Note: the PDK is modified. The flow below ran on IHP SG13G2 with a modified .lib file, in which the cells' delays, pin capacitances and power were randomly rescaled. The results are therefore not those of the original IHP SG13G2. The other PDK files (.lef, .gds, wire RC) are unchanged.

===== config.mk =====
export PLATFORM = ihp-sg13g2
export DESIGN_NAME = mem_access_ctrl
export DESIGN_NICKNAME = d
export VERILOG_FILES = /design/src/rtl/mem_access_ctrl.sv
export SDC_FILE = /design/constraint.sdc
export NUM_CORES = 1
export LEC_CHECK = 0
export ABC_AREA = 1
export CAP_MARGIN = 20
export CORE_ASPECT_RATIO = 0.9
export CORE_MARGIN = 20
export CORE_UTILIZATION = 35
export CTS_CLUSTER_SIZE = 8
export DETAILED_ROUTE_END_ITERATION = 10
export DONT_BUFFER_PORTS = 1
export GPL_ROUTABILITY_DRIVEN = 0
export LIB_FILES = /design/modified/sg13g2_stdcell_typ_1p20V_25C.lib
export SLEW_MARGIN = 40
export SYNTH_ARGS = -nofsm -noshare
export SYNTH_HDL_FRONTEND = slang
export SYNTH_SLANG_ARGS = --single-unit
export TNS_END_PERCENT = 10

===== constraint.sdc =====
create_clock -name clk -period 6 [get_ports clk]
set_input_delay 0.3 -clock clk [delete_from_list [all_inputs] [get_ports clk]]
set_output_delay 0.3 -clock clk [all_outputs]
set_load 0.05 [all_outputs]

===== src/rtl/mem_access_ctrl.sv =====
// mem_access_ctrl
//   Load/store initiator between the pipeline M stage and a byte-enabled
//   word data memory. Takes one request per handshake, checks alignment,
//   drives the memory strobes, and returns a one-cycle response.
//   Stores get byte enables and lane-replicated write data. Loads wait
//   READ_LAT cycles, then the selected lane is extracted and sign- or
//   zero-extended.
//
// Ports
//   clk, reset                    clock (rising edge), async active-high reset
//   req_valid/req_ready           request handshake (ready only while idle)
//   req_we/size/signed/addr/
//   req_wdata/req_pc              request fields, latched on acceptance
//   mem_a/wd/be/we/re, mem_rd     data memory interface
//   rsp_valid/rdata/err/
//   rsp_badaddr/rsp_pc            one-cycle response
//   busy                          high whenever the controller is not idle
//
// Every output is a flop. The flops are loaded from values computed for the
// next state, so each strobe appears in the cycle the FSM occupies the
// matching state.

module mem_access_ctrl #(
  parameter int READ_LAT = 1
) (
  input  logic        clk,
  input  logic        reset,
  input  logic        req_valid,
  output logic        req_ready,
  input  logic        req_we,
  input  logic [1:0]  req_size,
  input  logic        req_signed,
  input  logic [31:0] req_addr,
  input  logic [31:0] req_wdata,
  input  logic [31:0] req_pc,
  output logic [31:0] mem_a,
  output logic [31:0] mem_wd,
  output logic [3:0]  mem_be,
  output logic        mem_we,
  output logic        mem_re,
  input  logic [31:0] mem_rd,
  output logic        rsp_valid,
  output logic [31:0] rsp_rdata,
  output logic        rsp_err,
  output logic [31:0] rsp_badaddr,
  output logic [31:0] rsp_pc,
  output logic        busy
);

  typedef enum logic [2:0] {IDLE, WRITE, READ, WAIT, RESP} state_t;

  state_t      r_state;
  state_t      w_nextState;
  logic [2:0]  r_cnt;
  logic [1:0]  r_addrLo;
  logic [1:0]  r_size;
  logic        r_signed;
  logic [31:0] r_pc;

  logic        w_accept;
  logic        w_reqErr;
  logic [31:0] w_memA;
  logic [31:0] w_memWd;
  logic [3:0]  w_memBe;
  logic        w_memWe;
  logic        w_memRe;
  logic        w_rspValid;
  logic [31:0] w_rspRdata;
  logic        w_rspErr;
  logic [31:0] w_rspBadaddr;
  logic [31:0] w_rspPc;
  logic        w_reqReady;
  logic        w_busy;

  function automatic logic [3:0] byteEnable(input logic [1:0] size, input logic [1:0] lo);
    case (size)
      2'b00:   return 4'b0001 << lo;
      2'b01:   return lo[1] ? 4'b1100 : 4'b0011;
      2'b10:   return 4'b1111;
      default: return 4'b0000;
    endcase
  endfunction

  function automatic logic [31:0] writeData(input logic [1:0] size, input logic [31:0] data);
    case (size)
      2'b00:   return {4{data[7:0]}};
      2'b01:   return {2{data[15:0]}};
      default: return data;
    endcase
  endfunction

  function automatic logic [31:0] loadData(input logic [1:0] size, input logic [1:0] lo,
                                           input logic sgn, input logic [31:0] rd);
    logic [7:0]  b;
    logic [15:0] h;
    case (lo)
      2'd0:    b = rd[7:0];
      2'd1:    b = rd[15:8];
      2'd2:    b = rd[23:16];
      default: b = rd[31:24];
    endcase
    h = lo[1] ? rd[31:16] : rd[15:0];
    case (size)
      2'b00:   return sgn ? {{24{b[7]}}, b} : {24'b0, b};
      2'b01:   return sgn ? {{16{h[15]}}, h} : {16'b0, h};
      default: return rd;
    endcase
  endfunction

  assign w_accept = req_valid && (r_state == IDLE);

  // Size 11 and misaligned half/word addresses never reach memory.
  always_comb begin
    case (req_size)
      2'b00:   w_reqErr = 1'b0;
      2'b01:   w_reqErr = req_addr[0];
      2'b10:   w_reqErr = (req_addr[1:0] != 2'b00);
      default: w_reqErr = 1'b1;
    endcase
  end

  // State register
  always_ff @(posedge clk or posedge reset) begin
    if (reset) r_state <= IDLE;
    else       r_state <= w_nextState;
  end

  // Next-state logic
  always_comb begin
    w_nextState = r_state;
    case (r_state)
      IDLE:    if (w_accept) w_nextState = w_reqErr ? RESP : (req_we ? WRITE : READ);
      WRITE:   w_nextState = RESP;
      READ:    w_nextState = WAIT;
      WAIT:    if (r_cnt == 3'd1) w_nextState = RESP;
      RESP:    w_nextState = IDLE;
      default: w_nextState = IDLE;
    endcase
  end

  // Output values for the coming cycle. Memory address/data/enables hold
  // their last values unless a new access is being launched. An error
  // response is produced straight from IDLE, so it takes its fields from the
  // live request rather than the latches.
  always_comb begin
    w_memA       = mem_a;
    w_memWd      = mem_wd;
    w_memBe      = mem_be;
    w_memWe      = 1'b0;
    w_memRe      = 1'b0;
    w_rspValid   = 1'b0;
    w_rspRdata   = 32'd0;
    w_rspErr     = 1'b0;
    w_rspBadaddr = 32'd0;
    w_rspPc      = 32'd0;
    if (w_accept && !w_reqErr) begin
      w_memA  = {req_addr[31:2], 2'b00};
      w_memBe = byteEnable(req_size, req_addr[1:0]);
      if (req_we) begin
        w_memWd = writeData(req_size, req_wdata);
        w_memWe = 1'b1;
      end else begin
        w_memRe = 1'b1;
      end
    end
    if (w_nextState == RESP) begin
      w_rspValid = 1'b1;
      if (r_state == IDLE) begin
        w_rspErr     = 1'b1;
        w_rspBadaddr = req_addr;
        w_rspPc      = req_pc;
      end else begin
        w_rspPc = r_pc;
        if (r_state == WAIT) w_rspRdata = loadData(r_size, r_addrLo, r_signed, mem_rd);
      end
    end
    w_reqReady = (w_nextState == IDLE);
    w_busy     = !w_reqReady;
  end

  // Registered outputs; reset drops every strobe immediately.
  always_ff @(posedge clk or posedge reset) begin
    if (reset) begin
      mem_a       <= 32'd0;
      mem_wd      <= 32'd0;
      mem_be      <= 4'd0;
      mem_we      <= 1'b0;
      mem_re      <= 1'b0;
      rsp_valid   <= 1'b0;
      rsp_rdata   <= 32'd0;
      rsp_err     <= 1'b0;
      rsp_badaddr <= 32'd0;
      rsp_pc      <= 32'd0;
      req_ready   <= 1'b1;
      busy        <= 1'b0;
    end else begin
      mem_a       <= w_memA;
      mem_wd      <= w_memWd;
      mem_be      <= w_memBe;
      mem_we      <= w_memWe;
      mem_re      <= w_memRe;
      rsp_valid   <= w_rspValid;
      rsp_rdata   <= w_rspRdata;
      rsp_err     <= w_rspErr;
      rsp_badaddr <= w_rspBadaddr;
      rsp_pc      <= w_rspPc;
      req_ready   <= w_reqReady;
      busy        <= w_busy;
    end
  end

  // Request latches and read-latency counter. The counter holds READ_LAT on
  // the first WAIT cycle, so reaching 1 marks the cycle mem_rd is valid.
  always_ff @(posedge clk or posedge reset) begin
    if (reset) begin
      r_cnt    <= 3'd0;
      r_addrLo <= 2'd0;
      r_size   <= 2'd0;
      r_signed <= 1'b0;
      r_pc     <= 32'd0;
    end else begin
      if (w_accept) begin
        r_addrLo <= req_addr[1:0];
        r_size   <= req_size;
        r_signed <= req_signed;
        r_pc     <= req_pc;
      end
      if (r_state == READ)      r_cnt <= 3'(READ_LAT);
      else if (r_state == WAIT) r_cnt <= r_cnt - 3'd1;
    end
  end

endmodule


===== ihp-sg13g2_excerpts/config.mk =====
# From ihp-sg13g2/config.mk (excerpt)
# A value set with ?= is a default, which the design's own settings replace.
export DONT_USE_CELLS += \
sg13g2_lgcp_1 \
sg13g2_sighold \
sg13g2_slgcp_1 \
sg13g2_dfrbp_2
export IO_PLACER_V ?= Metal2
export IO_PLACER_H ?= Metal3
export CORE_MARGIN ?= 17.5
export PLACE_DENSITY ?= 0.65
export MIN_ROUTING_LAYER    ?= Metal2
export MAX_ROUTING_LAYER    ?= Metal5

===== ihp-sg13g2_excerpts/tech.lef =====
# From ihp-sg13g2/lef/sg13g2_tech.lef (excerpt)
LAYER Metal2
  TYPE ROUTING ;
  DIRECTION VERTICAL ;
  PITCH 0.48 ;
  WIDTH 0.20 ;
END Metal2
LAYER Metal3
  TYPE ROUTING ;
  DIRECTION HORIZONTAL ;
  PITCH 0.42 ;
  WIDTH 0.20 ;
END Metal3
LAYER Metal4
  TYPE ROUTING ;
  DIRECTION VERTICAL ;
  PITCH 0.48 ;
  WIDTH 0.20 ;
END Metal4
LAYER Metal5
  TYPE ROUTING ;
  DIRECTION HORIZONTAL ;
  PITCH 0.42 ;
  WIDTH 0.20 ;
END Metal5
# From ihp-sg13g2/lef/sg13g2_stdcell.lef (excerpt)
SITE CoreSite
  CLASS CORE ;
  SIZE 0.48 BY 3.78 ;
END CoreSite

===== ihp-sg13g2_excerpts/setRC.tcl =====
# From ihp-sg13g2/setRC.tcl (excerpt)
# Resistance in kohm and capacitance in pF, per um of wire. Final timing uses extracted values instead.
set_layer_rc -layer Metal2 -resistance 2.53519E-03 -capacitance 1.69121E-04
set_layer_rc -layer Metal3 -resistance 1.54329E-03 -capacitance 1.82832E-04
set_layer_rc -layer Metal4 -resistance 6.31424E-04 -capacitance 1.66454E-04
set_layer_rc -layer Metal5 -resistance 6.84051E-04 -capacitance 8.57431E-05
set_wire_rc -signal -resistance 2.07259E-03 -capacitance 1.73072E-04
set_wire_rc -clock -resistance 2.48603E-03 -capacitance 1.44812E-04

===== ihp-sg13g2_excerpts/modified/cells.lib =====
/* modified .lib (not the original values) */
/* Excerpt of the modified library that the flow read. Cells: for some kinds of gate, the type with
   the most total area after synthesis. Some cells of the worst setup path after layout are
   included. Some of that path's arcs have their delay table, with only the index points near the
   path's slews and loads. Of an arc's conditions, only those that set its delay on the path are
   kept. The other tables are samples, cut to their first index points. Everything else is left out.
   */
/* /design/modified/sg13g2_stdcell_typ_1p20V_25C.lib (modified) */
library (sg13g2_stdcell_typ_1p20V_25C) {
  delay_model : table_lookup;
  capacitive_load_unit (1,pf);
  leakage_power_unit : "1pW";
  time_unit : "1ns";
  voltage_unit : "1V";
  nom_voltage : 1.2;
  power_lut_template (POWER_7x7ds1) {
    variable_1 : input_transition_time;
    variable_2 : total_output_net_capacitance;
  }
  lu_table_template (TIMING_DELAY_7x7ds1) {
    variable_1 : input_net_transition;
    variable_2 : total_output_net_capacitance;
  }
  power_lut_template (passive_POWER_7x1ds1) {
    variable_1 : input_transition_time;
  }
  cell (sg13g2_a21oi_1) {
    area : 9.072;
    cell_leakage_power : 120.201;
    pin (Y) {
      direction : "output";
      function : "!((A1*A2)+B1)";
      max_capacitance : 0.3;
    }
    pin (A1) {
      direction : "input";
      capacitance : 0.00289336;
    }
    pin (A2) {
      direction : "input";
      capacitance : 0.00292751;
    }
    pin (B1) {
      direction : "input";
      capacitance : 0.00276316;
    }
  }
  cell (sg13g2_a21oi_2) {
    area : 14.5152;
    pin (Y) {
      direction : "output";
      function : "!((A1*A2)+B1)";
      max_capacitance : 0.6;
      timing () {
        related_pin : "B1";
        timing_sense : negative_unate;
        timing_type : combinational;
        when : "(A1 * !A2)";
        cell_rise (TIMING_DELAY_7x7ds1) {
          index_1 ("0.174, 0.3294");
          index_2 ("0.001, 0.0468, 0.078");
          values ( \
            "0.0592533, 0.179825, 0.246855", \
            "0.07426, 0.223298, 0.296581" \
          );
        }
      }
    }
    pin (A1) {
      direction : "input";
      capacitance : 0.00558052;
    }
    pin (A2) {
      direction : "input";
      capacitance : 0.00583707;
    }
    pin (B1) {
      direction : "input";
      capacitance : 0.00541451;
    }
  }
  cell (sg13g2_buf_8) {
    area : 23.5872;
    cell_leakage_power : 533.371;
    pin (X) {
      direction : "output";
      function : "A";
      max_capacitance : 2.4;
    }
    pin (A) {
      direction : "input";
      capacitance : 0.00890841;
    }
  }
  cell (sg13g2_dfrbpq_1) {
    area : 48.9888;
    cell_leakage_power : 250.153;
    pin (Q) {
      direction : "output";
      function : "IQ";
      max_capacitance : 0.3;
      timing () {
        related_pin : "CLK";
        timing_sense : non_unate;
        timing_type : rising_edge;
        cell_fall (TIMING_DELAY_7x7ds1) {
          index_1 ("0.0186, 0.0966, 0.174");
          index_2 ("0.0648, 0.108");
          values ( \
            "0.300859, 0.396453", \
            "0.338701, 0.434144", \
            "0.363899, 0.459339" \
          );
        }
      }
    }
    pin (CLK) {
      direction : "input";
      capacitance : 0.00354519;
      internal_power () {
        rise_power (passive_POWER_7x1ds1) {
          index_1 ("0.0186, 0.0966, 0.174");
          values ( \
            "0.0184482, 0.017803, 0.0178471" \
          );
        }
      }
    }
    pin (D) {
      direction : "input";
      capacitance : 0.00181711;
    }
    pin (RESET_B) {
      direction : "input";
      capacitance : 0.00651092;
    }
    ff (IQ,IQN) {
      clear : "RESET_B'";
      clocked_on : "CLK";
      next_state : "D";
    }
  }
  cell (sg13g2_dlygate4sd3_1) {
    area : 16.3296;
    pin (X) {
      direction : "output";
      function : "A";
      max_capacitance : 0.3;
      timing () {
        related_pin : "A";
        timing_sense : positive_unate;
        timing_type : combinational;
        cell_fall (TIMING_DELAY_7x7ds1) {
          index_1 ("0.0186, 0.0966");
          index_2 ("0.001, 0.0234, 0.039");
          values ( \
            "0.498913, 0.607502, 0.662371", \
            "0.558884, 0.66744, 0.721591" \
          );
        }
      }
    }
    pin (A) {
      direction : "input";
      capacitance : 0.00156182;
    }
  }
  cell (sg13g2_inv_1) {
    area : 5.4432;
    cell_leakage_power : 55.4428;
    pin (Y) {
      direction : "output";
      function : "!(A)";
      max_capacitance : 0.3;
      timing () {
        related_pin : "A";
        timing_sense : negative_unate;
        timing_type : combinational;
        cell_rise (TIMING_DELAY_7x7ds1) {
          index_1 ("0.0966, 0.174, 0.3294, 0.6408");
          index_2 ("0.001, 0.0234, 0.039");
          values ( \
            "0.0334601, 0.106998, 0.144767", \
            "0.0415458, 0.135265, 0.177439", \
            "0.051618, 0.178993, 0.232188", \
            "0.0634372, 0.242499, 0.314218" \
          );
        }
      }
    }
    pin (A) {
      direction : "input";
      capacitance : 0.00335492;
    }
  }
  cell (sg13g2_mux2_1) {
    area : 18.144;
    cell_leakage_power : 165.047;
    pin (X) {
      direction : "output";
      function : "(!S*A0)+(S*A1)";
      max_capacitance : 0.3;
      timing () {
        related_pin : "A0";
        timing_sense : positive_unate;
        timing_type : combinational;
        cell_rise (TIMING_DELAY_7x7ds1) {
          index_1 ("0.0186, 0.0966");
          index_2 ("0.001, 0.0234");
          values ( \
            "0.074652, 0.141382", \
            "0.108209, 0.175254" \
          );
        }
      }
      internal_power () {
        related_pin : "S";
        rise_power (POWER_7x7ds1) {
          index_1 ("0.0186, 0.0966");
          index_2 ("0.001, 0.0234");
          values ( \
            "0.0143413, 0.0149426", \
            "0.014197, 0.0147678" \
          );
        }
      }
    }
    pin (A0) {
      direction : "input";
      capacitance : 0.00291958;
    }
    pin (A1) {
      direction : "input";
      capacitance : 0.00302884;
    }
    pin (S) {
      direction : "input";
      capacitance : 0.00530283;
    }
  }
  cell (sg13g2_nand2_1) {
    area : 7.2576;
    cell_leakage_power : 67.4338;
    pin (Y) {
      direction : "output";
      function : "!(A*B)";
      max_capacitance : 0.3;
      internal_power () {
        related_pin : "B";
        rise_power (POWER_7x7ds1) {
          index_1 ("0.0186, 0.0966, 0.174");
          index_2 ("0.001, 0.0234, 0.039");
          values ( \
            "0.00245523, 0.00264093, 0.00260987", \
            "0.00226322, 0.00246959, 0.00247613", \
            "0.00240965, 0.00239197, 0.00243868" \
          );
        }
      }
    }
    pin (A) {
      direction : "input";
      capacitance : 0.00349198;
    }
    pin (B) {
      direction : "input";
      capacitance : 0.00360353;
    }
  }
  cell (sg13g2_nand4_1) {
    area : 10.8864;
    pin (Y) {
      direction : "output";
      function : "!(A*B*C*D)";
      max_capacitance : 0.3;
      timing () {
        related_pin : "B";
        timing_sense : negative_unate;
        timing_type : combinational;
        cell_fall (TIMING_DELAY_7x7ds1) {
          index_1 ("0.0966, 0.174, 0.3294");
          index_2 ("0.0234, 0.039, 0.0648");
          values ( \
            "0.239041, 0.343535, 0.516196", \
            "0.264856, 0.370118, 0.542643", \
            "0.311804, 0.42146, 0.59598" \
          );
        }
      }
    }
    pin (A) {
      direction : "input";
      capacitance : 0.00347395;
    }
    pin (B) {
      direction : "input";
      capacitance : 0.00364251;
    }
    pin (C) {
      direction : "input";
      capacitance : 0.00366517;
    }
    pin (D) {
      direction : "input";
      capacitance : 0.0036292;
    }
  }
  cell (sg13g2_nor2_1) {
    area : 7.2576;
    cell_leakage_power : 47.2664;
    pin (Y) {
      direction : "output";
      function : "!(A+B)";
      max_capacitance : 0.3;
      timing () {
        related_pin : "A";
        timing_sense : negative_unate;
        timing_type : combinational;
        cell_rise (TIMING_DELAY_7x7ds1) {
          index_1 ("0.0186, 0.0966");
          index_2 ("0.001, 0.0234");
          values ( \
            "0.0532738, 0.219605", \
            "0.0833255, 0.259131" \
          );
        }
      }
    }
    pin (A) {
      direction : "input";
      capacitance : 0.00416573;
    }
    pin (B) {
      direction : "input";
      capacitance : 0.00399911;
    }
  }
  cell (sg13g2_o21ai_1) {
    area : 9.072;
    cell_leakage_power : 82.316;
    pin (Y) {
      direction : "output";
      function : "!((A1+A2)*B1)";
      max_capacitance : 0.3;
      timing () {
        related_pin : "A1";
        timing_sense : negative_unate;
        timing_type : combinational;
        cell_rise (TIMING_DELAY_7x7ds1) {
          index_1 ("0.0186, 0.0966");
          index_2 ("0.001, 0.0234");
          values ( \
            "0.0588205, 0.196792", \
            "0.0839065, 0.225308" \
          );
        }
      }
    }
    pin (A1) {
      direction : "input";
      capacitance : 0.00313554;
    }
    pin (A2) {
      direction : "input";
      capacitance : 0.00310676;
    }
    pin (B1) {
      direction : "input";
      capacitance : 0.00298496;
    }
  }
  cell (sg13g2_tielo) {
    area : 7.2576;
    cell_leakage_power : 30.081;
    pin (L_LO) {
      direction : "output";
      function : "0";
    }
  }
}

(results with the modified .lib)
### The excerpt's cells in the synthesized netlist

Instances and area
* dfrbpq_1: count 210, area of all instances 10287.6 µm²
* nand2_1: count 286, area of all instances 2075.7 µm²
* mux2_1: count 41, area of all instances 743.9 µm²
* a21oi_1: count 65, area of all instances 589.7 µm²
* o21ai_1: count 65, area of all instances 589.7 µm²
* inv_1: count 86, area of all instances 468.1 µm²
* buf_8: count 10, area of all instances 235.9 µm²
* a21oi_2: count 2, area of all instances 29.0 µm²
* nand4_1: count 1, area of all instances 10.9 µm²
* nor2_1: count 1, area of all instances 7.3 µm²
* tielo: count 1, area of all instances 7.3 µm²
* types not in the excerpt (9): count 162, area of all instances 1562.0 µm²
* all cells: count 930, area of all instances 16607.0 µm²

### Cell delays on the worst setup path of the routed design

With extracted wires. A load is pins plus wire; the timer also models wire resistance, so a delay can differ from the table's value at that load.

* kind: reg-to-reg
* launch clock arrival: 0.4494 ns

Arcs
* dfrbpq_1: pins CLK->Q, edge in and out rise->fall, input wire delay 0.0000 ns, slew at the input 0.0413 ns, fanout 2, load 0.0693 pF, cell delay 0.3201 ns
* inv_1: pins A->Y, edge in and out fall->rise, input wire delay 0.0003 ns, slew at the input 0.2164 ns, fanout 4, load 0.0196 pF, cell delay 0.1293 ns
* nand4_1: pins B->Y, edge in and out rise->fall, input wire delay 0.0003 ns, slew at the input 0.1105 ns, fanout 6, load 0.0263 pF, cell delay 0.2630 ns
* a21oi_2: pins B1->Y, edge in and out fall->rise, input wire delay 0.0006 ns, slew at the input 0.2643 ns, fanout 7, load 0.0387 pF, cell delay 0.1805 ns
* buf_1: pins A->X, edge in and out rise->rise, input wire delay 0.0007 ns, slew at the input 0.1594 ns, fanout 4, load 0.0203 pF, cell delay 0.2188 ns
* buf_1: pins A->X, edge in and out rise->rise, input wire delay 0.0004 ns, slew at the input 0.1274 ns, fanout 7, load 0.0332 pF, cell delay 0.2571 ns
* buf_1: pins A->X, edge in and out rise->rise, input wire delay 0.0009 ns, slew at the input 0.1966 ns, fanout 8, load 0.0372 pF, cell delay 0.2969 ns
* nand3_1: pins A->Y, edge in and out rise->fall, input wire delay 0.0005 ns, slew at the input 0.2189 ns, fanout 1, load 0.0046 pF, cell delay 0.1024 ns
* dlygate4sd3_1: pins A->X, edge in and out fall->fall, input wire delay 0.0001 ns, slew at the input 0.0786 ns, fanout 1, load 0.0071 pF, cell delay 0.5747 ns
* nand2_1: pins B->Y, edge in and out fall->rise, input wire delay 0.0001 ns, slew at the input 0.0672 ns, fanout 1, load 0.0026 pF, cell delay 0.0406 ns

* arrival: 2.8367 ns
* required time: 6.3350 ns
* slack: 3.4983 ns

(results with the modified .lib)
==> results_tabular.tex <==
\begin{tabular}{lr}
\hline
Metric & Value \\
\hline
\multicolumn{2}{l}{\textbf{Worst setup path}} \\
Startpoint of the worst register-to-register path & r\_state[2] \\
Maximum fanout along the worst path & 8 \\
Worst path cell trace & inv\_1 > nand4\_1 > a21oi\_2 > buf\_1 > buf\_1 > buf\_1 > nand3\_1 > dlygate4sd3\_1 > nand2\_1 \\
Critical Path End Type & flop \\
Required @ worst endpoint & 6.34 ns \\
Category of the worst setup path launch point & flop \\
Crit. Startpoint & r\_state[2] \\
Crit path max-delay cell type & dlygate4sd3\_1 \\
Critical path arrival & 2.84 ns \\
Critical path's largest stage delay & approximately 0.57 ns \\
Worst r2r dst & mem\_wd[4] \\
Most used cell, CP & buf\_1 \\
Cell count of the worst reg-to-reg path & 9 \\
R2R setup slack & about 3.5 ns \\
Crit path max-delay family & buffers and inverters \\
Setup CP Type & flop to flop \\
Count of buffering cells on the critical path with inverters included & 5 \\
\multicolumn{2}{l}{\textbf{CTS}} \\
Post-CTS Setup Repair Bufs & 0 \\
Root Buffer Master & buf\_8 \\
TritonCTS clock tree & built \\
Register clock-pin slew on the reported worst setup and hold paths & 0.04 ns \\
Total number of clock tree sinks & 210 \\
Hold bufs inserted after CTS & 109 \\
Worst-case clock buffer depth & 3 \\
Total clock buffers created by CTS & 32 \\
Clock latency of the later-clocked register in the worst-skew pair & between 0.4 and 0.5 ns \\
Post-cts gate resize count & 0 \\
Clock H-tree levels & 2 \\
\multicolumn{2}{l}{\textbf{Synthesis}} \\
Most used standard cell by instance count after synthesis & nand2\_1 \\
Post-Syn Instances & 930 \\
Synthesized-area fraction occupied by ao, oa, aoi and oai cells & $\sim$11\% \\
Most common library cells after synthesis & nand2\_1, dfrbpq\_1, inv\_1, a21oi\_1, o21ai\_1 \\
Combinational family with the most area after synthesis & simple AND/OR/NAND/NOR gates \\
Mean post-synth cell area & 17.9 sq um \\
Top cell type by total area after synthesis & dfrbpq\_1 \\
Library cells used by synthesis & 20 \\
Number of synthesized register bits & 210 \\
Cell types occupying the most area after synthesis & dfrbpq\_1, nand2\_1, mux2\_1 \\
Simple-gate share of the synthesized area & between 10\% and 20\% \\
Netlist area before placement & between 15000 and 20000 sq um \\
Area share of the largest cell type after synthesis & 61.9\% \\
Number of warnings reported in the yosys synthesis log & 1 \\
Share of synthesized area spent on multiplexers & $\sim$4.5\% \\
Most frequently used flop master after synthesis & dfrbpq\_1 \\
Post-synthesis share of cell area spent on xor and xnor gates & 0\% \\
Portion of the post-synthesis area used by sequential elements & between 60\% and 70\% \\
\multicolumn{2}{l}{\textbf{Worst hold path}} \\
Hold Path Stages & 2 \\
WHS Endpoint & r\_state[0] \\
Path type of the worst min-delay path & input port to flop \\
Hold Crit Start & req\_we \\
\multicolumn{2}{l}{\textbf{GRT}} \\
Largest net degree at the start of global routing & 26 \\
Number of global-route vias before repair & about 7100 \\
Wire length of the first global-routing pass & 60.1 mm \\
Initial antenna violation count & 2 \\
Remaining global-route overflow & 0 \\
Aggregate global-route resource usage & 8.05\% \\
\multicolumn{2}{l}{\textbf{Detailed routing}} \\
Detailed-route wire length per cell & about 37 um \\
Routed Antenna Nets & 0 \\
First-iteration detailed-routing DRC count & 454 \\
Total number of vias & roughly 7200 \\
Remaining design rule violation count & 0 \\
Wire length after detailed routing & between 40 and 50 mm \\
TritonRoute pass-1 iters & 4 \\
Via-to-Cell Ratio & 6.41 \\
\multicolumn{2}{l}{\textbf{Power}} \\
Leak & 968 nW \\
Post-route total power & 8.11 mW \\
Worst IR drop on VDD & 4.58 mV \\
Power density cells & a little over 400 nW/um\^{}2 \\
\multicolumn{2}{l}{\textbf{Placed design}} \\
Total placed instance area & 16700 sq um \\
Port bufs & 0 \\
Hpwl dp & 31.6 mm \\
\multicolumn{2}{l}{\textbf{STA}} \\
Number of failing hold endpoints at the final stage & 0 \\
TNS Setup & 0 ns \\
Max-slew violation count & 0 \\
Setup repair after global routing missed its margin & no \\
Ratio of final minimum period to clock period & 41.7\% \\
Max Clock Freq & 0.400 GHz \\
Largest clock skew in the final design & 0.0127 ns \\
Final period demand of the worst path & around 2.5 ns \\
Number of max-fanout violations in the final report & 0 \\
Actual slew at the worst max-slew pin & 0.409 ns \\
Setup violation total in the final timing report & 0 \\
Slew HR & between 80\% and 90\% \\
\multicolumn{2}{l}{\textbf{Cells and area}} \\
Share of cells above drive strength 1 & about 3.7\% \\
Diode insertion count for antenna repair & 0 \\
Layout net count & $\sim$1300 \\
P\&R area growth vs syn & 20.0\% \\
Final design area excluding fillers & 19900 sq um \\
\multicolumn{2}{l}{\textbf{Floorplanning}} \\
Core footprint & 46000 sq um \\
Starting density of the core & 36.1\% \\
Number of rows in the core area & 53 \\
Chip width & $\sim$270 um \\
Vertical extent of the die & roughly 250 um \\
IO Count & 305 \\
Well Taps & 0 \\
Total Die Area & about 67000 sq um \\
\multicolumn{2}{l}{\textbf{Flow run}} \\
Max-Cap Viols & 0 \\
\multicolumn{2}{l}{\textbf{Outcome}} \\
Status & finished clean \\
\hline
\end{tabular}
## metrics by stage
step	worst slack (ns)	std cells	util, %	hold slack (ns)
after CTS	3.55	1117	43.2	0.000461
final	3.50	1124	43.4	0.0170
after detailed placement	3.48	974	36.3	0.273
after global placement	3.54	974	36.3	0.271
after floorplan	1.67	931	-	0.259
after global routing	3.35	1124	43.4	0.00118
## flip-flops by register name (all words and copies together), names as in the netlist
register	cells
mem_wd	32
mem_we	1
busy	1
req_ready	1
r_state	3
r_cnt	3
rsp_rdata	32
rsp_err	1
rsp_badaddr	32
mem_a	30
r_signed	1
r_pc	32
mem_be	4
r_addrLo	2
mem_re	1
rsp_pc	32
r_size	2
## worst reg2reg max path, delay by kind of cell (launching register included)
kind,cells,stage delay (ns)
AO/OA/AOI/OAI,1,0.18
buffers and inverters,5,1.48
AND/OR/NAND/NOR,3,0.40
flip-flops,1,0.32
## cell usage in the layout, fill, tap and decap left out, drive strengths merged, types with 2 or more instances in the layout
cell type	instances
nand2	288
dfrbpq	210
buf	142
dlygate4sd3	111
inv	90
a21oi	67
o21ai	65
a22oi	53
nand3	46
mux2	41
nand2b	6
tielo	2
## routing by layer
| metal | global-route usage, % | wire, um | up-vias |
|---|---|---|---|
| Metal1 | - | - | 3585 |
| Metal2 | 19.5 | 21100 | 3366 |
| Metal3 | 13.2 | 19300 | 240 |
| Metal5 | 0 | 70 | - |
| Metal4 | 0.0838 | 1610 | 11 |
## cell families after synthesis
family,count (synthesis)
multiplexers,41
other,1
buffers and inverters,150
flip-flops,210
AND/OR/NAND/NOR,343
AO/OA/AOI/OAI,185
## report_power, final
group | total, mW | switching (mW) | internal [mW]
clock | 1.85 | 0.450 | 1.40
sequential | 5.18 | 0.842 | 4.34
combinational | 1.09 | 0.541 | 0.544
total | 8.11 | 1.83 | 6.28
## final cells by class
class	instances	area [sq um]
Inverter	89	490
Fill cell	2645	26000
Sequential cell	210	10300
Multi-Input combinational cell	569	5130
Tie cell	2	14.5
Clock inverter	1	18.1
Clock buffer	33	1390
Timing Repair Buffer	220	2610
## how the worst max path moves through the flow
stage                endpoint  cells past startpoint
global route        mem_wd[4]                      9
finish              mem_wd[4]                      9
CTS                 mem_wd[3]                      9
global placement     r_pc[10]                      6
floorplan                busy                      1
detailed placement    r_pc[9]                      6
Note: power is estimated with default switching activity, not from simulation.
